## config.mk

```make
export PLATFORM = asap7
export DESIGN_NAME = keccak_gather
export DESIGN_NICKNAME = d
export VERILOG_FILES = /design/src/rtl/keccak_pkg.sv /design/src/rtl/keccak_gather_wreg.sv /design/src/rtl/keccak_gather.sv
export SDC_FILE = /design/constraint.sdc
export NUM_CORES = 1
export LEC_CHECK = 0
export BUFFER_PORTS_ARGS = -buffer_cell BUFx2_ASAP7_75t_R
export CAP_MARGIN = 10
export CORE_AREA = 1 1 21.1 29.3
export CORNER = TC
export CTS_BUF_LIST = BUFx4_ASAP7_75t_R
export DETAILED_ROUTE_END_ITERATION = 8
export DIE_AREA = 0 0 22.1 30.3
export PLACE_DENSITY = 0.88
export SYNTH_ARGS = -nofsm -noshare
export SYNTH_HDL_FRONTEND = slang
export SYNTH_HIERARCHICAL = 1
export SYNTH_MINIMUM_KEEP_SIZE = 0
export SYNTH_SLANG_ARGS = --single-unit
```

## constraint.sdc

```tcl
# times in ps, capacitances in fF
create_clock -name clk -period 810 [get_ports clk]
set_input_delay 121.5 -clock clk [delete_from_list [all_inputs] [get_ports clk]]
set_output_delay 121.5 -clock clk [all_outputs]
set_load 5 [all_outputs]
```

## src/rtl/keccak_pkg.sv

```systemverilog
// Shared types and constants for the Keccak input gather path.
package keccak_pkg;

    localparam int KECCAK_WORDS = 16;
    localparam int KECCAK_BLKW  = 512;
    localparam int KECCAK_IDXW  = 4;

    localparam logic [KECCAK_WORDS-1:0] MASK_FULL = 16'hFFFF;

    typedef enum logic [1:0] {
        ST_IDLE,
        ST_FILL,
        ST_HOLD
    } state_e;

endpackage

```

## src/rtl/keccak_gather_wreg.sv

```systemverilog
// One 32-bit word slot of the gather block: data register plus its "written" flag.
module keccak_gather_wreg
    import keccak_pkg::*;
(
    input  logic        clk,
    input  logic        rst_n,
    input  logic        we_i,
    input  logic        clr_i,
    input  logic [31:0] d_i,
    output logic [31:0] q_o,
    output logic        set_o
);

    logic [31:0] word_q;
    logic        set_q;

    // Data survives the flag clear so a handed-off block stays readable.
    always_ff @(posedge clk or negedge rst_n) begin
        if (!rst_n) begin
            word_q <= '0;
            set_q  <= 1'b0;
        end else begin
            if (we_i) begin
                word_q <= d_i;
            end
            if (clr_i) begin
                set_q <= 1'b0;
            end else if (we_i) begin
                set_q <= 1'b1;
            end
        end
    end

    assign q_o   = word_q;
    assign set_o = set_q;

endmodule

```

## src/rtl/keccak_gather.sv

```systemverilog
// Packs sixteen CPU-written 32-bit words into a 512-bit block offered via valid/ready.
// Optional build macro KECCAK_GATHER_ZPAD_EN: accept partial blocks, unwritten words read as zero.
module keccak_gather
    import keccak_pkg::*;
#(
    parameter int NWORDS = KECCAK_WORDS,
    parameter int IDXW   = KECCAK_IDXW
) (
    input  logic                  clk,
    input  logic                  rst_n,
    input  logic                  en,
    input  logic [5:0]            num,
    input  logic [31:0]           in32,
    input  logic                  start,
    output logic [NWORDS*32-1:0]  out512,
    output logic                  out_valid,
    input  logic                  out_ready,
    output logic [NWORDS-1:0]     word_mask,
    output logic                  busy,
    output logic                  err
);

    state_e            state_q, state_d;
    logic              err_q, err_d;
    logic [IDXW-1:0]   widx;
    logic [NWORDS-1:0] mask, we_vec, mask_nxt;
    logic              wr_ok, start_ok, hs;
    logic              unused_num;

    assign widx       = num[IDXW-1:0];
    assign unused_num = ^num[5:IDXW];

    // The start check sees the mask including a same-cycle write.
    always_comb begin
        wr_ok  = en && (state_q != ST_HOLD);
        we_vec = '0;
        if (wr_ok) begin
            we_vec[widx] = 1'b1;
        end
        mask_nxt = mask | we_vec;
`ifdef KECCAK_GATHER_ZPAD_EN
        start_ok = (mask_nxt != '0);
`else
        start_ok = (mask_nxt == MASK_FULL);
`endif
        hs = (state_q == ST_HOLD) && out_ready;
    end

    always_comb begin
        state_d = state_q;
        err_d   = 1'b0;
        case (state_q)
            ST_IDLE, ST_FILL: begin
                if (start && start_ok) begin
                    state_d = ST_HOLD;
                end else begin
                    err_d = start;
                    if (mask_nxt != '0) begin
                        state_d = ST_FILL;
                    end
                end
            end
            ST_HOLD: begin
                err_d = en;
                if (out_ready) begin
                    state_d = ST_IDLE;
                end
            end
            default: state_d = ST_IDLE;
        endcase
    end

    always_ff @(posedge clk or negedge rst_n) begin
        if (!rst_n) begin
            state_q <= ST_IDLE;
            err_q   <= 1'b0;
        end else begin
            state_q <= state_d;
            err_q   <= err_d;
        end
    end

    for (genvar k = 0; k < NWORDS; k++) begin : g_word
        logic [31:0] q;
        logic        set;

        keccak_gather_wreg u_wreg (
            .clk   (clk),
            .rst_n (rst_n),
            .we_i  (we_vec[k]),
            .clr_i (hs),
            .d_i   (in32),
            .q_o   (q),
            .set_o (set)
        );

        assign mask[k] = set;
`ifdef KECCAK_GATHER_ZPAD_EN
        assign out512[32*k +: 32] = ((state_q == ST_HOLD) && !set) ? 32'h0 : q;
`else
        assign out512[32*k +: 32] = q;
`endif
    end

    assign word_mask = mask;
    assign out_valid = (state_q == ST_HOLD);
    assign busy      = (state_q == ST_HOLD);
    assign err       = err_q;

endmodule

```

==> impl_metrics.csv, run 1 <==
group,metric,value,unit
final_layout,diodes,0,
floorplan,die_area,670,sq um
power,switching_power,878,uW
synthesis,synth-main-ff-cell,"DFFASRHQNx1",
setup_path,critPathArrivalTime,581,ps
clock_tree,cts_sinks,531,
power,clockPowerShare,24.1,%
placement,portBuffers,571,
final_layout,drive_above_1_share,38.0,%
floorplan,std_cell_rows,104,
timing,hold_viol_final,0,
route,viasPerCell,7.03,
synthesis,synth_compound_area_share,14.6,%
floorplan,start_util,60.6,%
placement,gp_congestion,0.632,
synthesis,ys_seq_elements,531,
timing,maxSlewViolCount,49,
setup_path,worst_setup_path_start_kind,"flip-flop",
synthesis,synth_area,341,sq um
route,route.detailed.drc,0,
setup_path,end_kind,"flip-flop",
route,post_drt_wl_per_cell,2.58,um
timing,finalClockSkew,8.55,ps
synthesis,synth.yosys.warnings,48,
setup_path,crit_type,"flip-flop to flip-flop",
power,combPwrFrac,36.7,%
clock_tree,cts_root_buf,"BUFx4",
clock_tree,clock_path_buffers,3,
floorplan,pin_count,574,
timing,relSlewSlack,-18.2,%
synthesis,synth_top_cell_by_area,"DFFASRHQNx1",
route,routed_wl,9440,um
grt,grt_pass1_vias,23100,
final_layout,multi_input_area,99.5,sq um
outcome,status,"finished with violations",
clock_tree,h-tree-depth,3,
grt,grt_util_all_layers,16.7,%
clock_tree,cts.clk_slew.worst_paths,19,ps
synthesis,synthTopCellsByArea,"DFFASRHQNx1 (59%), AND2x2 (14%), AO21x1 (13%)",
synthesis,synth_seq_area_share,59.0,%
timing,worst_slew_pin_slew,378,ps
floorplan,die_y,30.3,um
synthesis,synth_comb_area_leader,"compound AO/OA/AOI/OAI gates",
synthesis,netlist_instances,2338,
setup_path,reg2reg_depth,4,
synthesis,synth-xor-area-share,0,%
timing,rsz0062_at_grt,"false",
setup_path,reg2reg_slack,326,ps
power,p_sw_share,38.9,%
grt,grt_overflow,0,
final_layout,register_area,201,sq um
timing,setup_viol,0,
outcome,violations,"slew limit",
synthesis,yosysMostFrequentCell,"INVx1",
setup_path,cp-endpoint,"g_word[1].u_wreg/q_o[4]",
setup_path,crit_start,"state_q[1]",
power,p_total,2260,uW
final_layout,layout.nets,3438,
clock_tree,cts_tree,"built",
route,drtAntennaViolNets,0,
route,vias,25700,
grt,grt_max_degree,131,
grt,grt_pass1_wl,13700,um
clock_tree,ctsHoldBuffers,0,
power,p_seq_share,39.2,%
placement,dp_hpwl,6580,um
clock_tree,postCtsSetupBuffers,0,
setup_path,r2r-start,"state_q[1]",
route,drtIter0Drc,584,
synthesis,synth_adder_area_share,0,%
synthesis,synthTopCellsByCount,"INVx1 (537), AND2x2 (532), DFFASRHQNx1 (531)",
floorplan,chipWidth,22.1,um
power,power_leakage,0.292,uW
final_layout,fill_cells,2593,
synthesis,synth-simple-area-share,14.5,%
setup_path,r2r_end,"g_word[1].u_wreg/q_o[4]",
setup_path,cp_max_fo,33,
synthesis,synth.distinct_cells,30,
route,firstDrtPassIters,4,
setup_path,required,907,ps
floorplan,core,563,sq um
synthesis,synth_top_area_share,59.0,%
timing,period_share,59.8,%
synthesis,async_reset_ff_share,100,%
timing,fmax,2070,MHz
clock_tree,numCtsBuffers,83,
timing,fin_tns_setup,0,ps
clock_tree,insertion_delay,107,ps
synthesis,syn_area_per_cell,0.146,sq um
timing,fin_crit,484,ps
hold_path,hold_path.class,"input pin to asynchronous set/reset pin",
run,max_cap_viol_count,0,
power,vdd_ir_drop_max,1.79,mV
power,power.internal,1380,uW
clock_tree,cts_resized,0,
final_layout,synthToLayoutAreaGrowth,20.4,%
power,p_per_area,5500,nW/um^2
[state kept, by name, indices dropped and copies added (netlist names)]
name and cells:
state_q 2, g_word.u_wreg/q_o 512, g_word.u_wreg/set_o 16, err 1
[logic make-up (layout without fill, tap and decap cells)]
family          count (synthesis)  in the layout
compound gates                552            552
buf+inv                       674           1270
flops                         531            531
other cells                    17            531
simple gates                  564            564
[routing by layer]
layer	GRT usage [%]	wire length [um]	vias up
M1	-	-	8567
M2	35.0	2420	13600
M4	7.38	1880	476
M5	4.74	436	18
M7	0	0	-
M3	35.0	4690	3082
M6	0	17	0
[area by class of cell]
class / count / area share, %
repair buffers: 577 / 10.3
well taps: 208 / 1.48
multi-input cells: 1116 / 24.2
inverters: 555 / 5.98
clock buffers: 124 / 3.08
tie cells: 531 / 5.66
flip-flops and latches: 531 / 49.0
clock inverters: 14 / 0.213
[power groups by stage]
stage / Sequential (uW) / Clock [uW] / Combinational [uW]
after detailed placement: 900 / 0 / 821
after CTS: 885 / 540 / 826
final: 885 / 544 / 830
after floorplan: 892 / 0 / 559
after global routing: 891 / 567 / 853
after global placement: 897 / 0 / 813
[critical path: stages (launching register included)]
cell and delay, ps:
DFFASRHQNx1 90, OA211x2 65, AND3x1 132, INVx2 123
AO21x2 54
[through the flow]
step                      std cells  area (sq um)  worst slack (ps)  hold slack [ps]  util [%]
after floorplan                2852           364               466             56.4         -
after global placement         3518           397               293             58.4      70.6
after detailed placement       3518           397               284             58.9      70.6
after CTS                      3656           411               336             33.5      73.0
after global routing           3656           411               313             21.3      73.0
final                          3656           411               326             22.3      73.0
[how the worst min path moves through the flow]
stage                                 start                       end  slack (ps)  cells after the start
finish                                rst_n  g_word[3].u_wreg/q_o[11]          22                      1
global route                          rst_n  g_word[3].u_wreg/q_o[11]          21                      1
CTS                                      en                       err          33                      3
detailed placement  g_word[14].u_wreg/set_o   g_word[14].u_wreg/set_o          59                      1
global placement    g_word[15].u_wreg/set_o   g_word[15].u_wreg/set_o          58                      1
floorplan            g_word[5].u_wreg/set_o    g_word[5].u_wreg/set_o          56                      1
[layout by cell type, fill, tap and decap left out]
| cell | instances |
|---|---|
| OA22x2 | 1 |
| TIEHIx1 | 531 |
| AO211x2 | 1 |
| OR2x2 | 2 |
| OR3x1 | 3 |
| AND5x1 | 2 |
| NAND2x1 | 3 |
| AND2x2 | 532 |
| OAI22x1 | 2 |
| BUFx6f | 3 |
| OA21x2 | 2 |
| AO32x1 | 4 |
| BUFx2 | 570 |
| BUFx8 | 1 |
| AND3x1 | 10 |
| OA222x2 | 1 |
| AND2x4 | 1 |
| INVx1 | 537 |
| OR5x1 | 2 |
| INVx3 | 4 |
| BUFx3 | 3 |
| OR4x1 | 3 |
| AO21x2 | 32 |
| AND4x1 | 4 |
| DFFASRHQNx1 | 531 |
| AO21x1 | 488 |
| INVx2 | 28 |
| BUFx4 | 124 |
| OAI21x1 | 1 |
| NOR2x1 | 2 |
| AOI21x1 | 16 |
| OA211x2 | 4 |
(Power assumes the default switching activity.)
==> inputs of run 2 (changes only) <==
ABC_AREA = 1   (was not set)
CORE_AREA = 1 1 23.7 32.9   (was 1 1 21.1 29.3)
DIE_AREA = 0 0 24.7 33.9   (was 0 0 22.1 30.3)
PLACE_DENSITY = 0.79   (was 0.88)
clock period = 440 ps   (was 810 ps; I/O delays follow)
==> run 2 against run 1 <==
- the run now ends clean
- die area up 25%
- first-iteration DRC count down 32%
- routed wire length fell by 4.2%
- power grew 110%
- combinational power is 98% higher
- hold slack worse by 14 ps
- sequential power increased by 130%
- sequential share of layout area decreased by 3.4 points
- synthesized cell count increased by 3.6%
==> impl_metrics.csv, run 2 <==
group,metric,value,unit
timing,rsz0062_at_grt,"false",
setup_path,slowest_stage,"DFFASRHQNx1",
hold_path,hold_path.class,"input pin to flip-flop",
clock_tree,h-tree-depth,3,
placement,dp.cells,3657,
synthesis,synth.distinct_cells,22,
route,vias,25500,
grt,grt_pass1_vias,22600,
route,viasPerCell,6.65,
clock_tree,insertion_delay,112,ps
placement,gp_congestion,0.581,
final_layout,drive_above_1_share,23.4,%
power,p_per_area,10700,nW/um^2
placement,placed_area,425,sq um
power,combPwrFrac,34.6,%
route,post_drt_wl_per_cell,2.36,um
placement,dp_hpwl,6660,um
timing,fmax,2640,MHz
floorplan,std_cell_rows,117,
final_layout,fill_cells,3790,
final_layout,mostFrequentLayoutCell,"BUFx2",
synthesis,synth_top_cell_by_area,"DFFASRHQNx1",
floorplan,core,715,sq um
final_layout,final_area,442,sq um
synthesis,synth-xor-area-share,0,%
setup_path,crit_buf_inv,2,
synthesis,async_reset_ff_share,100,%
final_layout,diodes,0,
route,wl_m4,1430,um
grt,grt_overflow,0,
synthesis,synth_top_area_share,54.4,%
grt,grt_util_all_layers,12.8,%
synthesis,netlist_instances,2421,
floorplan,chipWidth,24.7,um
power,power_leakage,0.284,uW
clock_tree,cts.clk_slew.worst_paths,19,ps
timing,finalClockSkew,7.56,ps
clock_tree,cts_root_buf,"BUFx4",
route,firstDrtPassIters,5,
final_layout,synthToLayoutAreaGrowth,19.4,%
route,drtIter0Drc,395,
setup_path,path_common_cell,"OAI21x1",
synthesis,synth_area,370,sq um
floorplan,die_y,33.9,um
synthesis,synthTopCellsByArea,"DFFASRHQNx1 (54%), OAI21x1 (17%), NAND2x1 (12%)",
final_layout,fin_cells,3830,
synthesis,synth-simple-area-share,15.2,%
final_layout,layout.nets,3568,
final_layout,multi_input_area,121,sq um
route,routed_wl,9040,um
clock_tree,cts_sinks,531,
clock_tree,postCtsSetupBuffers,0,
setup_path,crit_family,"simple AND/OR/NAND/NOR gates",
final_layout,register_area,201,sq um
clock_tree,clock_path_buffers,3,
floorplan,die_area,837,sq um
timing,whs,8.25,ps
route,drtAntennaViolNets,0,
route,route.detailed.drc,0,
setup_path,slowest_delay,86,ps
setup_path,worst_setup_path_start_kind,"flip-flop",
power,power.internal,2800,uW
timing,worst_slew_pin_slew,241,ps
clock_tree,cts_resized,0,
synthesis,syn_area_per_cell,0.153,sq um
synthesis,synth_seq_area_share,54.4,%
synthesis,synth.yosys.warnings,48,
timing,hold_viol_final,0,
synthesis,synth_adder_area_share,0,%
clock_tree,numCtsBuffers,86,
placement,portBuffers,571,
synthesis,synth-main-ff-cell,"DFFASRHQNx1",
synthesis,synth_comb_area_leader,"compound AO/OA/AOI/OAI gates",
route,wl_m2,2700,um
synthesis,yosysMostFrequentCell,"INVx1",
timing,period_share,86.2,%
synthesis,synth_compound_area_share,17.6,%
power,switching_power,1940,uW
power,p_sw_share,40.9,%
setup_path,end_kind,"flip-flop",
power,p_seq_share,42.5,%
synthesis,ys_seq_elements,531,
timing,setup_viol,0,
final_layout,final_cell_mix,"BUFx2 (584), INVx1 (563), DFFASRHQNx1 (531), TIEHIx1 (531), OAI21x1 (529)",
setup_path,critPathArrivalTime,478,ps
clock_tree,ctsHoldBuffers,9,
floorplan,start_util,51.7,%
setup_path,required,539,ps
setup_path,cp_max_fo,65,
final_layout,largest_reg_flops,512,
setup_path,path_cells,"OAI21x1 > INVx2 > AND2x2 > BUFx10 > NAND2x1 > OAI21x1",
timing,relSlewSlack,24.7,%
power,vdd_ir_drop_max,4.16,mV
floorplan,pin_count,574,
power,clockPowerShare,23.0,%
route,wl_m3,4470,um
run,max_cap_viol_count,0,
clock_tree,cts_tree,"built",
timing,fin_crit,379,ps
timing,fin_tns_setup,0,ps
timing,maxSlewViolCount,0,
outcome,status,"completed",
setup_path,crit_type,"flip-flop to flip-flop",
grt,grt_max_degree,103,
grt,grt_pass1_wl,13300,um
synthesis,synthTopCellsByCount,"INVx1 (563), DFFASRHQNx1 (531), OAI21x1 (529)",
==> run 2: layer usage <==
layer  track usage, %  part of all wire, %  vias to the layer above
M1                  -                    -                     8865
M2               26.7                   30                    14100
M3               26.4                   49                     2085
M4               5.84                   16                      406
M5               4.28                  4.9                        0
M6                  0                    0                        0
M7                  0                    0                        -
==> run 2: cells by family (layout without fill, tap and decap cells) <==
kind of cell,count (synthesis),in the layout
flip-flops,531,531
other,17,531
AO/OA/AOI/OAI,559,559
buffers and inverters,702,1363
AND/OR/NAND/NOR,612,612
==> run 2: worst reg2reg max path, delay by kind of cell, from the launching register on <==
kind	cells	stage delay [ps]
DFF	1	86
AOI/OAI and AO/OA	2	51
and+or+nand+nor	2	166
buffers and inverters	2	64
==> run 2: final timing paths <==
| path | startpoint | endpoint | slack (ps) | depth (start not counted) |
|---|---|---|---|---|
| max reg2reg | state_q[1] | g_word[13].u_wreg/q_o[24] | 61 | 6 |
| min in group asynchronous | rst_n | state_q[1] | 11 | 4 |
| max in group asynchronous | rst_n | g_word[1].u_wreg/q_o[28] | 325 | 4 |
| min | in32[26] | g_word[9].u_wreg/q_o[26] | 8 | 3 |
| min reg2reg | g_word[10].u_wreg/q_o[17] | g_word[10].u_wreg/q_o[17] | 56 | 1 |
| max | state_q[1] | g_word[13].u_wreg/q_o[24] | 61 | 6 |
==> run 2: per-stage QoR <==
stage | total power, uW | utilization [%] | worst slack [ps]
finish | 4740 | 61.8 | 60.6
global route | 4870 | 61.8 | 53.9
CTS | 4740 | 61.7 | 66.3
detailed placement | 3680 | 59.5 | 76.9
global placement | 3660 | 59.5 | 78.2
floorplan | 3090 | - | 134
==> run 2: layout make-up <==
class	instances	share of cell area, %
Tap cell	234	1.55
Timing Repair Buffer	638	11.1
Inverter	566	5.62
Sequential cell	531	45.6
Clock inverter	24	0.337
Clock buffer	135	3.12
Multi-Input combinational cell	1171	27.5
Tie cell	531	5.26
==> run 2: power groups by stage <==
stage,clock network (uW),logic (uW),registers [uW]
after detailed placement,0,1640,2040
after CTS,1090,1640,2010
final,1090,1640,2010
after global placement,0,1630,2030
after global routing,1140,1700,2030
after floorplan,0,1090,2000
==> inputs of run 3 (changes only) <==
ABC_AREA = not set   (was 1)
CORE_AREA = 1 1 23 31.9   (was 1 1 23.7 32.9)
DIE_AREA = 0 0 24 32.9   (was 0 0 24.7 33.9)
==> run 3 against run 2 <==
- non-clock buffer count shrank 28
- first-iteration DRC count rose by 53%
- critical path type is now flip-flop to primary output
- hold slack gained 9.0 ps
- cell count shrank 3.0%
- sequential power decreased by 19%
- core utilization fell by 0.25 points
- power is 12% lower
- count of clock-buffer cells in the layout down 6
- fmax grew 1.9%
- die area is 5.7% lower
- routed wire length is 5.0% higher
- sequential share of layout area up 2.9 points
==> impl_metrics.csv, run 3 (synthesis gave the netlist of run 1 again) <==
group,metric,value,unit
setup_path,worst_setup_path_start_kind,"flip-flop",
final_layout,largest_reg_flops,512,
floorplan,core,675,sq um
floorplan,die_area,790,sq um
route,firstDrtPassIters,5,
setup_path,r2r_end,"g_word[10].u_wreg/q_o[13]",
setup_path,crit_type,"flip-flop to primary output",
hold_path,hold_start,"out_ready",
floorplan,chipWidth,24,um
clock_tree,insertion_delay,109,ps
timing,fin_tns_setup,0,ps
timing,fmax,2690,MHz
clock_tree,numCtsBuffers,87,
clock_tree,postCtsSetupBuffers,0,
timing,setup_viol,0,
setup_path,crit_buf_inv,3,
outcome,status,"completed",
route,vias,25300,
placement,dp_hpwl,6670,um
final_layout,final_cell_mix,"BUFx2 (578), INVx1 (537), AND2x2 (532)",
final_layout,synthToLayoutAreaGrowth,21.7,%
grt,grt_overflow,0,
clock_tree,cts.clk_slew.worst_paths,18,ps
final_layout,finish.utilization,61.5,%
final_layout,mostFrequentLayoutCell,"BUFx2",
setup_path,end_kind,"primary output",
setup_path,r2r-start,"state_q[1]",
hold_path,hold_path.class,"input pin to flip-flop",
clock_tree,h-tree-depth,3,
route,drtIter0Drc,606,
power,power_leakage,0.298,uW
timing,period_share,84.6,%
floorplan,die_y,32.9,um
route,route.detailed.drc,0,
final_layout,diodes,0,
setup_path,crit_family,"flip-flops",
placement,dp.cells,3562,
run,max_cap_viol_count,0,
final_layout,drive_above_1_share,38.7,%
timing,maxSlewViolCount,0,
setup_path,path_common_cell,"INVx1",
power,p_total,4190,uW
grt,grt_util_all_layers,14.2,%
setup_path,cp_max_fo,9,
route,drtAntennaViolNets,0,
timing,fin_crit,372,ps
clock_tree,cts_tree,"built",
final_layout,fin_cells,3717,
placement,portBuffers,571,
timing,worst_slew_pin_slew,201,ps
setup_path,slowest_delay,88,ps
setup_path,reg2reg_depth,4,
timing,hold_viol_final,0,
final_layout,final_area,415,sq um
setup_path,slowest_stage,"DFFASRHQNx1",
route,viasPerCell,6.81,
timing,relSlewSlack,37.3,%
setup_path,required,374,ps
setup_path,path_cells,"INVx1 > NAND2x1 > INVx1 > BUFx2",
setup_path,critPathArrivalTime,306,ps
setup_path,cp.depth,4,
setup_path,crit_start,"state_q[1]",
grt,grt_pass1_vias,22400,
hold_path,hold_path_depth,5,
floorplan,start_util,50.5,%
route,routed_wl,9490,um
clock_tree,cts_root_buf,"BUFx4",
power,p_per_area,10100,nW/um^2
grt,grt_pass1_wl,13700,um
timing,finalClockSkew,9.71,ps
clock_tree,cts_sinks,531,
power,vdd_ir_drop_max,5.09,mV
placement,gp_congestion,0.591,
setup_path,reg2reg_slack,79,ps
placement,placed_area,400,sq um
hold_path,hold_path_end,"state_q[1]",
floorplan,std_cell_rows,114,
route,post_drt_wl_per_cell,2.55,um
clock_tree,clock_path_buffers,3,
timing,rsz0062_at_grt,"false",
grt,grt_max_degree,90,
floorplan,pin_count,574,
final_layout,layout.nets,3475,
## run 3: cell types whose count changed in the layout (fill, tap and decap cells not counted), sizes merged, moves of 6 or more
cell | before | now
AND2 | 9 | 533
AND3 | 4 | 10
NAND2 | 543 | 3
BUF | 773 | 739
INV | 590 | 572
OAI21 | 529 | 1
AO21 | 0 | 520
NOR2 | 44 | 2
AOI21 | 30 | 16
## run 3: final cells by class
class	instances	area, sq um
Tie cell	531	23.2
Clock inverter	17	1.05
Fill cell	3530	260
Multi-Input combinational cell	1116	99.5
Clock buffer	129	13.2
Tap cell	228	6.65
Sequential cell	531	201
Inverter	555	24.5
Timing Repair Buffer	610	45.8
## run 3: tightest hold or removal path: stages
cell and delay, ps:
BUFx2 15, BUFx2 18, BUFx2 17, INVx1 6, AO32x1 18
## run 3: what timing repair did
action,4_1_cts,5_1_grt
hold buffers,8,1
endpoints found under the hold margin,64,14
endpoints found under the setup margin,0,0
## run 3: how the worst max path moves through the flow
stage / to / slack, ps
finish: busy / 68
global route: out_valid / 47
CTS: busy / 60
detailed placement: g_word[10].u_wreg/q_o[13] / 88
global placement: g_word[10].u_wreg/q_o[16] / 88
floorplan: state_q[1] / 144
## run 3: per-layer routing
| layer | wire length, um | global-route usage, % | vias up |
|---|---|---|---|
| M4 | 1520 | 5.74 | 454 |
| M1 | - | - | 8645 |
| M2 | 2880 | 30.8 | 13700 |
| M6 | 0 | 0 | 2 |
| M5 | 426 | 3.79 | 6 |
| M7 | 1 | 0 | - |
| M3 | 4670 | 29.8 | 2456 |
## run 3: through the flow
| step | hold slack (ps) | setup slack (ps) |
|---|---|---|
| floorplan | 44.8 | 144 |
| global placement | 58.0 | 88.3 |
| detailed placement | 58.7 | 87.8 |
| CTS | 1.37 | 60.5 |
| global route | 5.11 | 46.8 |
| finish | 17.3 | 67.7 |
## run 3: power by group
| part | total (uW) | switching (uW) | internal, uW | leakage (uW) |
|---|---|---|---|---|
| combinational | 1520 | 1020 | 501 | 0.194 |
| clock | 1040 | 511 | 528 | 0.0164 |
| sequential | 1620 | 88.4 | 1540 | 0.0879 |
| total | 4190 | 1620 | 2570 | 0.298 |
